`src/rtl/prio_enc_queue_pkg.sv`:
```
// Shared types and helpers for the priority-encoder request queue.
// clog2, onehot, slot state enum, N_MAX limit.
package prio_enc_pkg;

  localparam int N_MAX     = 64;
  localparam int IDX_MAX_W = 6;

  typedef enum logic {
    EMPTY = 1'b0,
    FULL  = 1'b1
  } slot_t;

  function automatic int clog2(input int v);
    int r;
    r = 0;
    while ((1 << r) < v) r++;
    return r;
  endfunction

  function automatic logic [N_MAX-1:0] onehot(
    input logic [IDX_MAX_W-1:0] idx,
    input int                   n
  );
    logic [N_MAX-1:0] r;
    r = '0;
    for (int i = 0; i < N_MAX; i++)
      r[i] = (i < n) && (int'(idx) == i);
    return r;
  endfunction

endpackage

```
`src/rtl/prio_enc_queue_if.sv`:
```
// Valid/ready output channel carrying a served source index.
// master: drives out_valid/out_idx, samples out_ready; slave: reverse.
interface prio_enc_if #(
  parameter int W = 3
);
  import prio_enc_pkg::*;

  logic         out_valid;
  logic         out_ready;
  logic [W-1:0] out_idx;

  modport master (
    output out_valid,
    output out_idx,
    input  out_ready
  );

  modport slave (
    input  out_valid,
    input  out_idx,
    output out_ready
  );
endinterface

```
`src/rtl/prio_enc_queue_find.sv`:
```
// Combinational first-set-bit finder: lowest set index of vec.
// Ports: vec (N) in, idx (clog2 N) out, any out (vec non-zero).
module prio_find_first
  import prio_enc_pkg::*;
#(
  parameter  int N = 8,
  localparam int W = clog2(N)
) (
  input  logic [N-1:0] vec,
  output logic [W-1:0] idx,
  output logic         any
);

  always_comb begin
    idx = '0;
    for (int i = N - 1; i >= 0; i--)
      if (vec[i]) idx = W'(i);
  end

  assign any = |vec;

endmodule

```
`src/rtl/prio_enc_queue.sv`:
```
// Sticky request capture + priority encoder feeding one valid/ready slot.
// Ports: clk, rst (sync high), req_i, dn (master), pend_o, coal_cnt. Macro PRIO_ENC_RR_EN selects round-robin.
module prio_enc_queue
  import prio_enc_pkg::*;
#(
  parameter  int N     = 8,
  parameter  int CNT_W = 16,
  localparam int W     = clog2(N)
) (
  input  logic             clk,
  input  logic             rst,
  input  logic [N-1:0]     req_i,
  prio_enc_if.master       dn,
  output logic [N-1:0]     pend_o,
  output logic [CNT_W-1:0] coal_cnt
);

  typedef logic [N-1:0] vec_t;
  localparam int SUM_W = CNT_W + 7;

  slot_t        state, state_nxt;
  logic [W-1:0] idx_q, idx_nxt;
  logic [W-1:0] first_idx;
  vec_t         pend, pend_nxt;
  vec_t         oh, clr, held, cand, coal;
  logic         xfer, load, cand_any;
  logic [6:0]   pop;
  logic [SUM_W-1:0] sum;
  logic [CNT_W-1:0] cnt_nxt;

  assign xfer = (state == FULL) && dn.out_ready;
  assign oh   = vec_t'(onehot(IDX_MAX_W'(idx_q), N));
  assign clr  = xfer ? oh : '0;
  // outstanding index may not be offered again until it transfers
  assign held = ((state == FULL) && !xfer) ? oh : '0;
  assign cand = (pend & ~clr & ~held) | req_i;
  assign load = ((state == EMPTY) || dn.out_ready) && cand_any;

  // a fresh request beats the clear on the same bit
  assign pend_nxt = (pend & ~clr) | req_i;
  assign coal     = req_i & pend & ~clr;

`ifdef PRIO_ENC_RR_EN
  logic [W-1:0]   rr_ptr, rr_nxt, start;
  logic [2*N-1:0] mask, wide;
  logic [W:0]     wide_idx;

  assign rr_nxt = (idx_q == W'(N - 1)) ? '0 : idx_q + 1'b1;
  // search start already reflects a transfer in this cycle
  assign start  = xfer ? rr_nxt : rr_ptr;

  always_comb begin
    mask = '0;
    for (int i = 0; i < 2 * N; i++)
      mask[i] = (i >= N) || (i >= int'(start));
  end

  assign wide = {cand, cand} & mask;

  prio_find_first #(.N(2 * N)) u_find (
    .vec (wide),
    .idx (wide_idx),
    .any (cand_any)
  );

  assign first_idx = (wide_idx >= (W+1)'(N))
                   ? W'(wide_idx - (W+1)'(N))
                   : wide_idx[W-1:0];

  always_ff @(posedge clk) begin
    if (rst)       rr_ptr <= '0;
    else if (xfer) rr_ptr <= rr_nxt;
  end
`else
  prio_find_first #(.N(N)) u_find (
    .vec (cand),
    .idx (first_idx),
    .any (cand_any)
  );
`endif

  always_comb begin
    pop = '0;
    for (int i = 0; i < N; i++)
      pop = pop + 7'(coal[i]);
  end

  assign sum     = SUM_W'(coal_cnt) + SUM_W'(pop);
  assign cnt_nxt = (sum > SUM_W'({CNT_W{1'b1}}))
                 ? {CNT_W{1'b1}} : sum[CNT_W-1:0];

  always_comb begin
    state_nxt = state;
    idx_nxt   = idx_q;
    if (load) begin
      state_nxt = FULL;
      idx_nxt   = first_idx;
    end else if (xfer) begin
      state_nxt = EMPTY;
    end
  end

  always_ff @(posedge clk) begin
    if (rst) begin
      state    <= EMPTY;
      idx_q    <= '0;
      pend     <= '0;
      coal_cnt <= '0;
    end else begin
      state    <= state_nxt;
      idx_q    <= idx_nxt;
      pend     <= pend_nxt;
      coal_cnt <= cnt_nxt;
    end
  end

  assign dn.out_valid = (state == FULL);
  assign dn.out_idx   = idx_q;
  assign pend_o       = pend;

endmodule

```
`src/flat_wrapper.sv`:
```
// flat-port wrapper written by rule: the top's interface ports become plain ports
module prio_enc_queue_flat import prio_enc_pkg::*;
#(
  parameter  int N     = 8,
  parameter  int CNT_W = 16,
  localparam int W     = clog2(N)
)
  (clk, rst, req_i, pend_o, coal_cnt, dn_out_valid, dn_out_idx, dn_out_ready);
  prio_enc_if #(.W(3)) dn_i ();
  input  logic clk;
  input  logic rst;
  input  logic [N-1:0] req_i;
  output logic [N-1:0] pend_o;
  output logic [CNT_W-1:0] coal_cnt;
  output wire logic [$bits(dn_i.out_valid)-1:0] dn_out_valid;
  output wire logic [$bits(dn_i.out_idx)-1:0] dn_out_idx;
  input wire logic [$bits(dn_i.out_ready)-1:0] dn_out_ready;
  assign dn_out_valid = dn_i.out_valid;
  assign dn_out_idx = dn_i.out_idx;
  assign dn_i.out_ready = dn_out_ready;
  prio_enc_queue #(.N(N), .CNT_W(CNT_W)) u_core (.clk(clk), .rst(rst), .req_i(req_i), .dn(dn_i), .pend_o(pend_o), .coal_cnt(coal_cnt));
endmodule
```
`config.mk`:
```
export PLATFORM = asap7
export DESIGN_NAME = prio_enc_queue_flat
export DESIGN_NICKNAME = d
export VERILOG_FILES = /design/src/rtl/prio_enc_queue_pkg.sv /design/src/rtl/prio_enc_queue_if.sv /design/src/rtl/prio_enc_queue_find.sv /design/src/rtl/prio_enc_queue.sv /design/src/flat_wrapper.sv
export SDC_FILE = /design/constraint.sdc
export NUM_CORES = 1
export LEC_CHECK = 0
export ABC_AREA = 1
export BUFFER_PORTS_ARGS = -buffer_cell BUFx2_ASAP7_75t_R
export CORE_MARGIN = 1
export CORE_UTILIZATION = 52
export CORNER = BC
export DETAILED_ROUTE_END_ITERATION = 12
export GPL_TIMING_DRIVEN = 0
export PLACE_DENSITY = 0.89
export SETUP_SLACK_MARGIN = 50.0
export SLEW_MARGIN = 20
export SYNTH_ARGS = -nofsm -noshare
export SYNTH_HDL_FRONTEND = slang
export SYNTH_SLANG_ARGS = --single-unit
```
`constraint.sdc`:
```
# times in ps, capacitances in fF
create_clock -name clk -period 470 [get_ports clk]
set_clock_uncertainty 10 [all_clocks]
set_input_delay 94 -clock clk [delete_from_list [all_inputs] [get_ports clk]]
set_output_delay 94 -clock clk [all_outputs]
set_load 2 [all_outputs]
```
Word level (Yosys, flattened, before mapping)

Index checks and enable logic that the tools add are counted.

Register bits: 28
Bits of input ports: 11
Output and inout bits: 28
Word-level logic and storage cells: 50

Add/subtract/negate cells: 8
$lt $le $gt $ge: 1
Eq/ne operators: 7
Muxes and demuxes: 13
Bitwise operators: 9
Reductions and logical operators: 8

Operators by type and width:

| operator             | number |
|---|---|
| $and 8x8->8          | 4 |
| $mux 3               | 8 |
| $add 16x7->17        | 1 |
| $gt 17x16->1 const B | 1 |
| $mux 16              | 1 |
| $mux 8               | 2 |
| $not 8->8            | 2 |
| $or 8x8->8           | 2 |
| $eq 3x3->1 const B   | 4 |
| $reduce_or 8->1      | 1 |
| $add 6x1->7          | 1 |
| $add 7x1->7          | 1 |
| $add 5x1->6          | 1 |
| $eq 3x2->1 const B   | 2 |
| $add 4x1->5          | 1 |
| $add 3x1->4          | 1 |
| $add 2x1->3          | 1 |
| $eq 3x1->1 const B   | 1 |
| $logic_and 1x1->1    | 3 |
| $logic_not 3->1      | 1 |
| $add 1x1->2          | 1 |
| $mux 1               | 2 |
| $reduce_bool 2->1    | 1 |
| $logic_not 1->1      | 1 |
| 2 further kinds      | 2 |

Logic depth before layout (Yosys ltp)

Gate-level depths: netlist of the first run.

Depth after elaboration: 15
Gate-level depth with buffers: 18
Mapped depth without buffers: 17

Modules after synthesis

Synthesis of the first run repeated with hierarchy kept, for this count alone.

Cells, all modules: 249
Area total of the unflattened synthesis: 29.758 um2

Modules (own cells, without submodules):

| module          | instances | cells each | area an instance (um2) | seq. area each (um2) |
|---|---|---|---|---|
| prio_enc_queue  | 1         | 227        | 27.979                 | 8.165 |
| prio_find_first | 1         | 22         | 1.779                  | 0.000 |

Worst setup path before layout of the first run

No wires, ideal clock.

Path kind: input port to flip-flop
Start point: in dn_out_ready
End point: reg u_core.coal_cnt[7]
Setup time: 14.0 ps
Arrival time: 501.8 ps
Setup slack: -55.8 ps
Stages: 16
Buffers on the path: 1
Path through: AND2x2 -> AO21x1 -> NOR2x1 -> FAx1 -> FAx1 -> FAx1 -> FAx1 -> INVx1 -> AND2x2 -> AOI21x1 -> INVx2 -> OAI21x1 -> AOI21x1 -> OR3x1 -> BUFx6f -> AOI21x1

Longest elaborated chain between the ends: 14

Ends and longest elaborated chain:

| element              | line                  | source |
|---|---|---|
| start, declared      | flat_wrapper.sv:17    | `input wire logic [$bits(dn_i.out_ready)-1:0] dn_out_ready;` |
| $logic_and 1x1->1 *  | prio_enc_queue.sv:31  | `assign xfer = (state == FULL) && dn.out_ready;` |
| $mux 8 *             | prio_enc_queue.sv:33  | `assign clr = xfer ? oh : '0;` |
| $not 8->8 *          | prio_enc_queue.sv:41  | `assign coal = req_i & pend & ~clr;` |
| $and 8x8->8 *        | prio_enc_queue.sv:41  |  |
| $add 1x1->2          | prio_enc_queue.sv:85  | `pop = pop + 7'(coal[i]);` |
| $add 2x1->3          | prio_enc_queue.sv:85  |  |
| $add 3x1->4          | prio_enc_queue.sv:85  |  |
| $add 4x1->5          | prio_enc_queue.sv:85  |  |
| $add 5x1->6          | prio_enc_queue.sv:85  |  |
| $add 6x1->7          | prio_enc_queue.sv:85  |  |
| $add 7x1->7 *        | prio_enc_queue.sv:85  |  |
| $add 16x7->17 *      | prio_enc_queue.sv:88  | `assign sum = SUM_W'(coal_cnt) + SUM_W'(pop);` |
| $gt 17x16->1         | prio_enc_queue.sv:89  | `assign cnt_nxt = (sum > SUM_W'({CNT_W{1'b1}}))` |
| $mux 16 *            | prio_enc_queue.sv:90  | `? {CNT_W{1'b1}} : sum[CNT_W-1:0];` |
| end signal, assigned | prio_enc_queue.sv:113 | `coal_cnt <= cnt_nxt;` |
| end, declared        | prio_enc_queue.sv:15  | `output logic [CNT_W-1:0] coal_cnt` |

Every way passes the cells marked *; elsewhere a longest branch is shown, timed or not.
A chain may end at the register's enable or synchronous reset.

Worst setup path in the final report of the first run

Start point: reg u_core.idx_q[1] (netlist: u_core.dn.out_idx[1])
End point: reg u_core.coal_cnt[7]

Longest elaborated chain between the ends: 14
Elaborated cells on any way between the ends: 21
Those cells by class: 8 x add/sub; 1 x order compare; 7 x eq/ne; 2 x mux; 2 x bitwise; 1 x reduce/logical

Ends and longest elaborated chain:

| element                                              | line                     | source |
|---|---|---|
| start, declared                                      | prio_enc_queue.sv:22     | `logic [W-1:0] idx_q, idx_nxt;` |
| start signal, assigned                               | prio_enc_queue.sv:111    | `idx_q <= idx_nxt;` |
| $eq 3x2->1 / $logic_not 3->1 (equally long branches) | prio_enc_queue_pkg.sv:27 | `r[i] = (i < n) && (int'(idx) == i);` |
| $mux 8 *                                             | prio_enc_queue.sv:33     |  |
| $not 8->8 *                                          | prio_enc_queue.sv:41     |  |
| $and 8x8->8 *                                        | prio_enc_queue.sv:41     |  |
| $add 1x1->2                                          | prio_enc_queue.sv:85     |  |
| $add 2x1->3                                          | prio_enc_queue.sv:85     |  |
| $add 3x1->4                                          | prio_enc_queue.sv:85     |  |
| $add 4x1->5                                          | prio_enc_queue.sv:85     |  |
| $add 5x1->6                                          | prio_enc_queue.sv:85     |  |
| $add 6x1->7                                          | prio_enc_queue.sv:85     |  |
| $add 7x1->7 *                                        | prio_enc_queue.sv:85     |  |
| $add 16x7->17 *                                      | prio_enc_queue.sv:88     |  |
| $gt 17x16->1                                         | prio_enc_queue.sv:89     |  |
| $mux 16 *                                            | prio_enc_queue.sv:90     |  |

Marks and branches as above.

==> results of run 1 <==
## state kept, by name, summed over array words and instances, names as in the netlist
signal,cells
u_core.dn.out_valid,1
u_core.pend_o,8
u_core.coal_cnt,16
u_core.dn.out_idx,3
## cells in the final DEF, fill, tap and decap left out
| cell type | n |
|---|---|
| BUFx2 | 43 |
| INVx1 | 42 |
| AOI21x1 | 41 |
| NAND2x1 | 31 |
| DFFHQNx1 | 27 |
| BUFx3 | 25 |
| NOR2x1 | 18 |
| AND3x1 | 14 |
| OAI21x1 | 14 |
| AO21x1 | 10 |
| XOR2x2 | 10 |
| INVx2 | 6 |
| OA21x2 | 6 |
| FAx1 | 5 |
| BUFx6f | 3 |
| NAND2x2 | 3 |
| NOR2x2 | 3 |
| AND2x2 | 3 |
| NAND3x2 | 3 |
| AND2x4 | 2 |
| XNOR2x2 | 2 |
| AND4x1 | 2 |
| NAND3x1 | 2 |
| BUFx4f | 2 |
| INVx3 | 1 |
| AO21x2 | 1 |
| OR3x1 | 1 |
| AND5x1 | 1 |
| OR4x1 | 1 |
| DFFHQNx2 | 1 |
## worst max path at each step
stage / start / to / slack (ps) / cells past startpoint
floorplan: dn_out_ready / u_core.coal_cnt[10]$_SDFF_PP0_ / -34 / 16
global placement: dn_out_ready / u_core.coal_cnt[9]$_SDFF_PP0_ / -76 / 17
detailed placement: dn_out_ready / u_core.coal_cnt[9]$_SDFF_PP0_ / -80 / 17
CTS: u_core.dn.out_idx[1]$_SDFFE_PP0P_ / u_core.coal_cnt[7]$_SDFF_PP0_ / 27 / 17
global route: u_core.dn.out_valid$_SDFFE_PP0P_ / u_core.coal_cnt[2]$_SDFF_PP0_ / 11 / 16
finish: u_core.dn.out_idx[1]$_SDFFE_PP0P_ / u_core.coal_cnt[7]$_SDFF_PP0_ / 25 / 17
## logic make-up (layout without fill, tap and decap cells)
logic type	after synthesis	after routing
AO/OA/AOI/OAI	72	72
XOR/XNOR	12	12
adder cells (fa/ha/maj)	5	5
buffers and inverters	54	122
flip-flops	28	28
AND/OR/NAND/NOR	84	84
## metrics by stage
stage                     total power [mW]  TNS (ps)  area (um^2)
final                                0.289         0         37.6
after CTS                            0.286         0         37.1
after detailed placement             0.233      -971         34.5
after global placement               0.231      -912         34.5
after floorplan                      0.214      -263         30.2
after global routing                 0.297         0         37.6
## per-layer routing
metal  share of wire (%)  GRT usage [%]  vias up
M7                     0              0        -
M6                     0              0        0
M5                   3.8           2.67        0
M4                   8.5           2.05       31
M3                    53           18.0      132
M2                    34           16.7     1268
M1                     -              -      934
## final cells by class
type / instances / area share (%)
buffer: 5 / 1.36
clock buffer: 4 / 0.892
inverter: 49 / 6.01
multi-input combinational: 173 / 52.1
sequential: 28 / 21.8
tap: 54 / 4.19
timing repair buffer: 64 / 13.7
## power groups by stage
stage | combinational, mW | sequential (mW) | clock (mW)
2_1_floorplan | 0.0994 | 0.115 | 0
3_3_place_gp | 0.115 | 0.116 | 0
3_5_place_dp | 0.117 | 0.116 | 0
4_1_cts | 0.131 | 0.112 | 0.0428
5_1_grt | 0.139 | 0.113 | 0.0450
6_report | 0.133 | 0.112 | 0.0433
## repair_timing
item,in CTS,in global routing
setup endpoints to repair,16,16
setup buffers,22,4
cloned,0,0
pin swaps,20,10
gates resized for setup,9,1
## worst max-delay path: cells and delay by family, from the launching register on
| kind | cells | cell delay, ps |
|---|---|---|
| adders and majority gates | 4 | 175 |
| AOI/OAI and AO/OA | 5 | 70 |
| buffers and inverters | 4 | 56 |
| DFF | 1 | 48 |
| and+or+nand+nor | 3 | 43 |
| xor gates and xnor gates | 1 | 27 |
==> reports/qor.csv, run 1 <==
stage;metric;value;unit
yosys;ys_seq_elements;28;
yosys;synth_compound_area_share;26.6;%
yosys;async_reset_ff_share;0;%
clocking;clock-root-buffer;BUFx2;
power_and_ir_drop;p_int;176;uW
hold_path;hp-start;u_core.coal_cnt[14]$_SDFF_PP0_;
clocking;numCtsBuffers;3;
clocking;path_clk_slew;38;ps
timing;rsz0062_at_grt;true;
layout;fill_cells;281;
clocking;cts_hold_buffers;0;
yosys;yosysWarnings;1;
layout;finalCoreUtilization;68.2;%
yosys;synth_area;30.1;um^2
detailed_routing;routed_wl;599;um
yosys;synth_nets;271;
yosys;synth-main-ff-cell;DFFHQNx1;
detailed_routing;drc;0;
job;maxCapViolCount;0;
layout;multi_input_area;19.6;um^2
setup_path;crit_top_cell;FAx1;
setup_path;crit_path_top_delay_cell;FAx1;
die;initial_core_util;54.6;%
yosys;synthTopCellsByCount;43 x INVx1, 41 x AOI21x1, 31 x NAND2x1, 28 x DFFHQNx1, 18 x NOR2x1;
yosys;synth_seq_area_share;27.1;%
layout;drive_gt1_share;35.3;%
layout;final_cells;377;
setup_path;required;489;ps
clocking;htreeDepth;1;
placement;place_inst;347;
detailed_routing;detail_route.wl_per_cell;1.59;um
outcome;status;complete, no violations;
clocking;clock-sinks;28;
power_and_ir_drop;seqPwrFrac;38.8;%
die;die_height;9.61;um
detailed_routing;wl_m3;319;um
timing;hold_slack;40.1;ps
yosys;synth_comb_area_leader;simple AND/OR/NAND/NOR gates;
timing;fin_crit_sh;94.6;%
die;core_area;55.1;um^2
layout;area_growth;24.9;%
clocking;cts_tree;done;
yosys;synth_cell_type_count;26;
power_and_ir_drop;power_frac_comb;46.2;%
layout;nets;340;
placement;place_ws;-79.8;ps
detailed_routing;wl_m2;204;um
timing;worst_pin_slew;60.8;ps
setup_path;cp_cell_sequence;BUFx3, AND3x1, AO21x1, NOR2x1, FAx1, FAx1, FAx1, FAx1, INVx1, BUFx3, NOR2x1, AOI21x1, INVx1, AOI21x1, OAI21x1, XOR2x2, AOI21x1;
die;io_pins;39;
yosys;avgSynthCellArea;0.118;um^2
detailed_routing;vias;2365;
hold_path;min_to;u_core.coal_cnt[14]$_SDFF_PP0_;
timing;hold_viol;0;
detailed_routing;ant_nets;0;
grt;grt_pass1_wl;954;um
power_and_ir_drop;vdd_drop_max;1810;uV
clocking;clkLatencyLatePin;41;ps
yosys;synth.most_common_cell;INVx1;
timing;final-setup-viol-count;0;
grt;track_usage;8.17;%
timing;slew_headroom;81.0;%
hold_path;hold_class;reg2reg;
layout;regArea;8.18;um^2
timing;drv_slew;0;
power_and_ir_drop;power_density;7680;nW/um^2
die;row_count;27;
setup_path;r2r-end;u_core.coal_cnt[7]$_SDFF_PP0_;
placement;port_buffers;38;
placement;dp_hpwl;445;um
detailed_routing;route.m4.wl;51;um
clocking;cts_buffer_depth;2;
power_and_ir_drop;swShare;39.1;%
yosys;synth_xor_area_share;6.39;%
setup_path;crit_path_end_kind;flip-flop;
die;dieArea;92.3;um^2
yosys;ys_top_cells_by_area;DFFHQNx1 27%, AOI21x1 16%, NAND2x1 9.0%;
power_and_ir_drop;leakage;23.7;nW
yosys;synth_cells;255;
setup_path;critPathMaxFanout;5;
yosys;synth_top_cell_by_area;DFFHQNx1;
detailed_routing;drt_first_pass_iters;4;
die;dieWidth;9.61;um
grt;first_global_vias;2230;
setup_path;worstPathArrival;464;ps
layout;antenna-diode-count;0;
yosys;synth_fa_ha_area_share;3.39;%
setup_path;timing.rr.start;u_core.dn.out_idx[1]$_SDFFE_PP0P_;
setup_path;r2r_slack;25;ps
timing;fmax;2250;MHz
detailed_routing;viasPerCell;6.27;
placement;place_congestion;0.521;
setup_path;worstSetupPathType;reg2reg;
setup_path;rr_worst_depth;17;
power_and_ir_drop;p_sw;113;uW
hold_path;worstHoldPathCells;2;
setup_path;crit_path_start_kind;flip-flop;
grt;grt_max_degree;16;
yosys;synth-simple-area-share;27.7;%
power_and_ir_drop;power.share.clock;15.0;%
detailed_routing;drtIter0Drc;61;
timing;period_needed;445;ps
timing;setup_slack;25.4;ps
grt;grt_overflow;0;
yosys;synth.top_cell.area_share;27.1;%
setup_path;critical-path-max-stage-delay;51;ps
No activity file was read; power rests on OpenSTA's default activity.
==> inputs of run 2 (changes only) <==
--- a/config.mk
+++ b/config.mk
@@ -13,6 +13,7 @@
 export DETAILED_ROUTE_END_ITERATION = 12
 export GPL_TIMING_DRIVEN = 0
 export PLACE_DENSITY = 0.89
+export RECOVER_POWER = 25
 export SETUP_SLACK_MARGIN = 50.0
 export SLEW_MARGIN = 20
 export SYNTH_ARGS = -nofsm -noshare
==> run 2 against run 1 <==
  * Sequential share of layout area increased by 0.068 points
  * Combinational power is essentially flat
  * Final area shrank 0.31%
  * Clock power about the same
  * Critical path type unchanged
  * Largest cell class unchanged
==> reports/qor.csv, run 2 (synthesis results as in run 1) <==
stage;metric;value;unit;change
outcome;status;complete, no violations;;
power_and_ir_drop;seqPwrFrac;38.9;%;about the same
clocking;cts_hold_buffers;0;;unchanged
clocking;path_clk_slew;38;ps;about the same
setup_path;worstPathArrival;465;ps;about the same
timing;hold_viol;0;;unchanged
layout;largest_register_ffs;16;;unchanged
setup_path;crit_path_end_kind;flip-flop;;
setup_path;crit_path_top_delay_cell;FAx1;;
power_and_ir_drop;power.share.clock;15.1;%;about the same
layout;final_common_cell;BUFx2;;
timing;final-setup-viol-count;0;;unchanged
power_and_ir_drop;power_density;7680;nW/um^2;about the same
setup_path;rr_worst_depth;18;;+1
timing;worst_pin_slew;59.8;ps;-1.04 ps
power_and_ir_drop;power_frac_comb;46.0;%;-0.2 points
layout;regArea;8.18;um^2;unchanged
clocking;clock-sinks;28;;unchanged
die;row_count;27;;unchanged
job;maxCapViolCount;0;;unchanged
clocking;cts_buffer_depth;2;;unchanged
timing;period_needed;446;ps;+1.19 ps
detailed_routing;viasPerCell;6.30;;+0.38%
detailed_routing;detail_route.wl_per_cell;1.59;um;-0.17%
detailed_routing;ant_nets;0;;unchanged
detailed_routing;drc;0;;unchanged
clocking;clkLatencyLatePin;41;ps;about the same
die;core_area;55.1;um^2;unchanged
setup_path;path_depth;18;;+1
timing;fmax;2240;MHz;-0.27%
layout;multi_input_area;19.6;um^2;unchanged
grt;first_global_vias;2230;;unchanged
die;io_pins;39;;unchanged
die;dieArea;92.3;um^2;unchanged
placement;port_buffers;38;;unchanged
power_and_ir_drop;swShare;39.2;%;+0.054 points
layout;antenna-diode-count;0;;unchanged
clocking;clock-root-buffer;BUFx2;;
die;initial_core_util;54.6;%;unchanged
timing;slew_headroom;81.3;%;+0.32 points
timing;drv_slew;0;;unchanged
power_and_ir_drop;p_sw;113;uW;-0.12%
setup_path;worstSetupPathType;reg2reg;;
timing;fin_crit_sh;94.8;%;+0.25 points
setup_path;critical-path-top-delay-family;adder cells;;
layout;finalCoreUtilization;68.0;%;-0.21 points
layout;nets;340;;unchanged
grt;track_usage;8.17;%;unchanged
power_and_ir_drop;p_int;175;uW;-0.34%
layout;area_growth;24.5;%;
layout;drive_gt1_share;35.3;%;unchanged
grt;grt_max_degree;16;;unchanged
setup_path;cp_cell_sequence;INVx2, BUFx2, AND2x4, AO21x1, NOR2x1, FAx1, FAx1, FAx1, FAx1, INVx1, BUFx3, NOR2x1, AOI21x1, INVx1, AOI21x1, OAI21x1, XOR2x2, AOI21x1;;
timing;hold_slack;40.1;ps;-0.0106 ps
detailed_routing;vias;2374;;+0.38%
placement;dp_hpwl;445;um;unchanged
detailed_routing;routed_wl;598;um;-0.17%
timing;rsz0062_at_grt;true;;
setup_path;critPathBufInv;5;;+1
placement;place_congestion;0.521;;unchanged
hold_path;hold_class;reg2reg;;
power_and_ir_drop;vdd_drop_max;1800;uV;about the same
die;dieWidth;9.61;um;unchanged
setup_path;critical-path-max-stage-delay;51;ps;about the same
clocking;numCtsBuffers;3;;unchanged
hold_path;worstHoldPathCells;2;;unchanged
layout;layout_common_cells;47 x BUFx2, 42 x INVx1, 41 x AOI21x1;;
detailed_routing;drtIter0Drc;48;;-21%
clocking;htreeDepth;1;;unchanged
grt;grt_pass1_wl;954;um;unchanged
setup_path;required;489;ps;about the same
power_and_ir_drop;leakage;23.5;nW;-0.76%
layout;fill_cells;285;;+1.4%
setup_path;critPathMaxFanout;5;;unchanged
grt;grt_overflow;0;;unchanged
setup_path;crit_top_cell;FAx1;;
layout;regMostFlops;u_core.coal_cnt;;
setup_path;crit_path_start_kind;flip-flop;;
detailed_routing;drt_first_pass_iters;4;;unchanged
clocking;cts_tree;done;;
die;die_height;9.61;um;unchanged
## run 2: changes by cell type in the layout (fill, tap and decap cells not counted)
cell / before / now
BUFx3: 25 / 22
BUFx2: 43 / 47
BUFx6f: 3 / 2
## run 2: worst paths after layout
| kind | start | slack (ps) | endpoint |
|---|---|---|---|
| setup / recovery | u_core.dn.out_valid$_SDFFE_PP0P_ | 24 | u_core.coal_cnt[7]$_SDFF_PP0_ |
| hold reg to reg | u_core.coal_cnt[14]$_SDFF_PP0_ | 40 | u_core.coal_cnt[14]$_SDFF_PP0_ |
| setup reg to reg | u_core.dn.out_valid$_SDFFE_PP0P_ | 24 | u_core.coal_cnt[7]$_SDFF_PP0_ |
| hold / removal | u_core.coal_cnt[14]$_SDFF_PP0_ | 40 | u_core.coal_cnt[14]$_SDFF_PP0_ |
## run 2: tightest hold or removal path: stages (launching register included)
cell and delay (ps):
DFFHQNx1 41, AND2x2 16, NOR2x1 7
## run 2: repair_timing
| action | in CTS | in global routing |
|---|---|---|
| endpoints found under the setup margin | 16 | 16 |
| setup buffers | 22 | 4 |
| pin swaps | 20 | 10 |
| gates resized for setup | 9 | 1 |
| cloned | 0 | 0 |
## run 2: power by group through the flow
stage                     Clock, mW  Combinational (mW)  Sequential (mW)
after CTS                    0.0428               0.131            0.112
after global routing         0.0450               0.138            0.113
after detailed placement          0               0.117            0.116
final                        0.0434               0.133            0.112
after floorplan                   0              0.0994            0.115
after global placement            0               0.115            0.116
## run 2: per-stage QoR
stage | cell area (um^2) | std cells | setup TNS [ps] | total power, mW | setup slack, ps
detailed placement | 34.5 | 347 | -971 | 0.233 | -79.8
finish | 37.5 | 377 | 0 | 0.288 | 24.2
global route | 37.5 | 377 | 0 | 0.296 | 8.66
global placement | 34.5 | 347 | -912 | 0.231 | -76.5
CTS | 37.1 | 373 | 0 | 0.286 | 27.3
floorplan | 30.2 | 255 | -263 | 0.214 | -34.4
## run 2: layer usage
metal	track usage (%)	up-vias	wire length, um
M1	-	934	-
M2	16.7	1276	203
M3	18.0	133	319
M4	2.05	31	52
M5	2.67	0	23
M6	0	0	0
M7	0	-	0
## run 2: layout make-up
cell class / instances / share of cell area, %
buffer: 5 / 1.17
clock buffer: 4 / 0.895
inverter: 49 / 6.03
multi-input combinational: 173 / 52.3
sequential: 28 / 21.8
tap: 54 / 4.20
timing repair buffer: 64 / 13.6
==> inputs of run 3 (changes only) <==
--- a/config.mk
+++ b/config.mk
@@ -8,11 +8,12 @@
 export ABC_AREA = 1
 export BUFFER_PORTS_ARGS = -buffer_cell BUFx2_ASAP7_75t_R
 export CORE_MARGIN = 1
-export CORE_UTILIZATION = 52
+export CORE_UTILIZATION = 53
 export CORNER = BC
+export CTS_BUF_LIST = BUFx8_ASAP7_75t_R
 export DETAILED_ROUTE_END_ITERATION = 12
 export GPL_TIMING_DRIVEN = 0
-export PLACE_DENSITY = 0.89
+export PLACE_DENSITY = 0.9
 export RECOVER_POWER = 25
 export SETUP_SLACK_MARGIN = 50.0
 export SLEW_MARGIN = 20
==> run 3 against run 2 <==
  * Sequential cell count is the same
  * Die area shrank 1.5%
  * Total power grew 4.0%
  * Critical path depth shrank 1
  * Final area shrank 0.12%
  * Combinational power is essentially flat
  * First-iteration DRC count shrank 23%
  * Largest power group unchanged
==> reports/qor.csv, run 3 (synthesis results as in run 1) <==
stage;metric;value;unit;change
outcome;status;complete, no violations;;
detailed_routing;viasPerCell;6.17;;-2.0%
die;dieArea;91.0;um^2;-1.5%
timing;fin_crit_sh;94.9;%;about the same
grt;track_usage;8.00;%;-0.18 points
setup_path;crit_path_end_kind;flip-flop;;
setup_path;r2r_slack;29;ps;+4 ps
layout;area_growth;24.4;%;
setup_path;worstSetupPathType;in2reg;;
detailed_routing;vias;2301;;-3.1%
clocking;numCtsBuffers;3;;unchanged
hold_path;hp-start;u_core.coal_cnt[14]$_SDFF_PP0_;;
hold_path;min_to;u_core.coal_cnt[14]$_SDFF_PP0_;;
die;io_pins;39;;unchanged
clocking;cts_tree;done;;
die;die_height;9.54;um;-0.75%
timing;period_needed;446;ps;+0.314 ps
placement;place_congestion;0.510;;-2.2%
setup_path;required;485;ps;-4 ps
layout;final_cells;373;;-1.1%
placement;place_area;34.5;um^2;unchanged
clocking;clock-sinks;28;;unchanged
hold_path;hold_class;reg2reg;;
detailed_routing;drt_first_pass_iters;3;;-1
layout;regMostFlops;u_core.coal_cnt;;
layout;largest_register_ffs;16;;unchanged
die;core_area;54.7;um^2;-0.71%
detailed_routing;drc;0;;unchanged
power_and_ir_drop;power_frac_comb;43.4;%;-2.6 points
power_and_ir_drop;p_sw;109;uW;-3.0%
grt;grt_max_degree;15;;-1
timing;rsz0062_at_grt;true;;
power_and_ir_drop;seqPwrFrac;37.5;%;-1.4 points
clocking;path_clk_slew;14;ps;-24 ps
detailed_routing;drtIter0Drc;37;;-23%
die;row_count;27;;unchanged
layout;layout_common_cells;43 x INVx1, 43 x BUFx2, 41 x AOI21x1;;
die;dieWidth;9.54;um;-0.75%
setup_path;critPathMaxFanout;4;;-1
clocking;clkLatencyLatePin;36;ps;-4 ps
setup_path;worstPathArrival;461;ps;-4 ps
timing;drv_slew;0;;unchanged
layout;nets;337;;-0.88%
timing;setup_slack;23.9;ps;-0.314 ps
setup_path;r2r-end;u_core.coal_cnt[5]$_SDFF_PP0_;;
setup_path;timing.rr.start;u_core.dn.out_valid$_SDFFE_PP0P_;;
clocking;clock-root-buffer;BUFx8;;
timing;hold_viol;0;;unchanged
grt;grt_pass1_wl;938;um;-1.7%
setup_path;crit_path_start_kind;input pin;;
detailed_routing;route.m4.wl;52;um;unchanged
detailed_routing;ant_nets;0;;unchanged
detailed_routing;detail_route.wl_per_cell;1.56;um;-1.5%
power_and_ir_drop;swShare;36.5;%;-2.6 points
layout;finalCoreUtilization;68.4;%;+0.41 points
power_and_ir_drop;p_int;190;uW;+8.5%
timing;slew_headroom;80.5;%;-0.87 points
placement;place_inst;347;;unchanged
layout;antenna-diode-count;0;;unchanged
placement;port_buffers;38;;unchanged
clocking;htreeDepth;1;;unchanged
placement;place_ws;-82.3;ps;-2.54 ps
hold_path;worstHoldPathCells;2;;unchanged
detailed_routing;wl_m3;303;um;-5.0%
grt;first_global_vias;2216;;-0.63%
power_and_ir_drop;power_density;8000;nW/um^2;+4.1%
placement;dp_hpwl;445;um;about the same
job;maxCapViolCount;0;;unchanged
die;initial_core_util;55.0;%;+0.39 points
power_and_ir_drop;power.share.clock;19.1;%;+4.0 points
power_and_ir_drop;vdd_drop_max;2250;uV;+24%
grt;grt_overflow;0;;unchanged
timing;final-setup-viol-count;0;;unchanged
timing;tns;0;ps;unchanged
power_and_ir_drop;leakage;23.6;nW;+0.53%
timing;fmax;2240;MHz;about the same
layout;drive_gt1_share;34.2;%;-1.1 points
layout;finalInstanceArea;37.4;um^2;-0.12%
clocking;cts_buffer_depth;2;;unchanged
detailed_routing;routed_wl;583;um;-2.5%
detailed_routing;wl_m2;204;um;+0.49%
setup_path;rr_worst_depth;18;;unchanged
timing;worst_pin_slew;62.5;ps;+2.77 ps
run 3: changes by cell type in the layout (fill, tap and decap cells not counted), sizes merged:
cell,before,now
BUF,73,69
run 3: through the flow:
stage | hold WS (ps) | total power, mW
3_5_place_dp | 38.2 | 0.233
2_1_floorplan | 36.4 | 0.214
6_report | 38.6 | 0.299
3_3_place_gp | 37.6 | 0.231
4_1_cts | 38.8 | 0.300
5_1_grt | 40.1 | 0.309
run 3: worst max-delay path by stage:
| stage | from | to | cells past startpoint |
|---|---|---|---|
| 4_1_cts | dn_out_ready | u_core.coal_cnt[13]$_SDFF_PP0_ | 19 |
| 5_1_grt | dn_out_ready | u_core.coal_cnt[9]$_SDFF_PP0_ | 19 |
| 6_report | dn_out_ready | u_core.coal_cnt[5]$_SDFF_PP0_ | 17 |
| 3_3_place_gp | dn_out_ready | u_core.coal_cnt[8]$_SDFF_PP0_ | 17 |
| 3_5_place_dp | dn_out_ready | u_core.coal_cnt[7]$_SDFF_PP0_ | 17 |
| 2_1_floorplan | dn_out_ready | u_core.coal_cnt[10]$_SDFF_PP0_ | 16 |
run 3: per-layer routing:
| layer | GRT usage (%) | vias to the layer above | share of wire (%) |
|---|---|---|---|
| M7 | 0 | - | 0 |
| M6 | 0 | 0 | 0 |
| M5 | 2.78 | 0 | 3.9 |
| M4 | 2.11 | 28 | 8.9 |
| M3 | 16.8 | 121 | 52 |
| M2 | 17.0 | 1225 | 35 |
| M1 | - | 927 | - |
run 3: final cells by class:
cell class / instances / area, um^2
buffer: 5 / 0.510
timing repair buffer: 61 / 4.87
clock buffer: 3 / 0.525
multi-input combinational: 173 / 19.5
sequential: 28 / 8.18
inverter: 49 / 2.25
fill: 270 / 17.3
tap: 54 / 1.57
run 3: timing repair:
| item | in CTS | in global routing |
|---|---|---|
| resized for setup | 9 | 4 |
| endpoints found under the hold margin | 0 | 0 |
| endpoints found under the setup margin | 16 | 16 |
| setup buffers | 19 | 4 |
| gates cloned | 0 | 0 |
| pin swaps | 23 | 9 |
| hold buffers | 0 | 0 |
run 3: worst max-delay path: stages:
cell and delay (ps):
BUFx2 12, AND2x2 19, AO21x1 21, NOR2x1 14, FAx1 48, FAx1 50, FAx1 52, FAx1 24
INVx1 13, AND2x2 18, AOI21x1 14, INVx2 7, OAI21x1 13, BUFx3 17, AO21x1 15, XOR2x2 20
AOI21x1 8
run 3: power by group through the flow:
stage | registers [mW] | clock network [mW] | logic (mW)
after global routing | 0.113 | 0.0601 | 0.136
after CTS | 0.112 | 0.0579 | 0.130
after global placement | 0.116 | 0 | 0.116
after detailed placement | 0.116 | 0 | 0.117
final | 0.112 | 0.0573 | 0.130
after floorplan | 0.115 | 0 | 0.0994
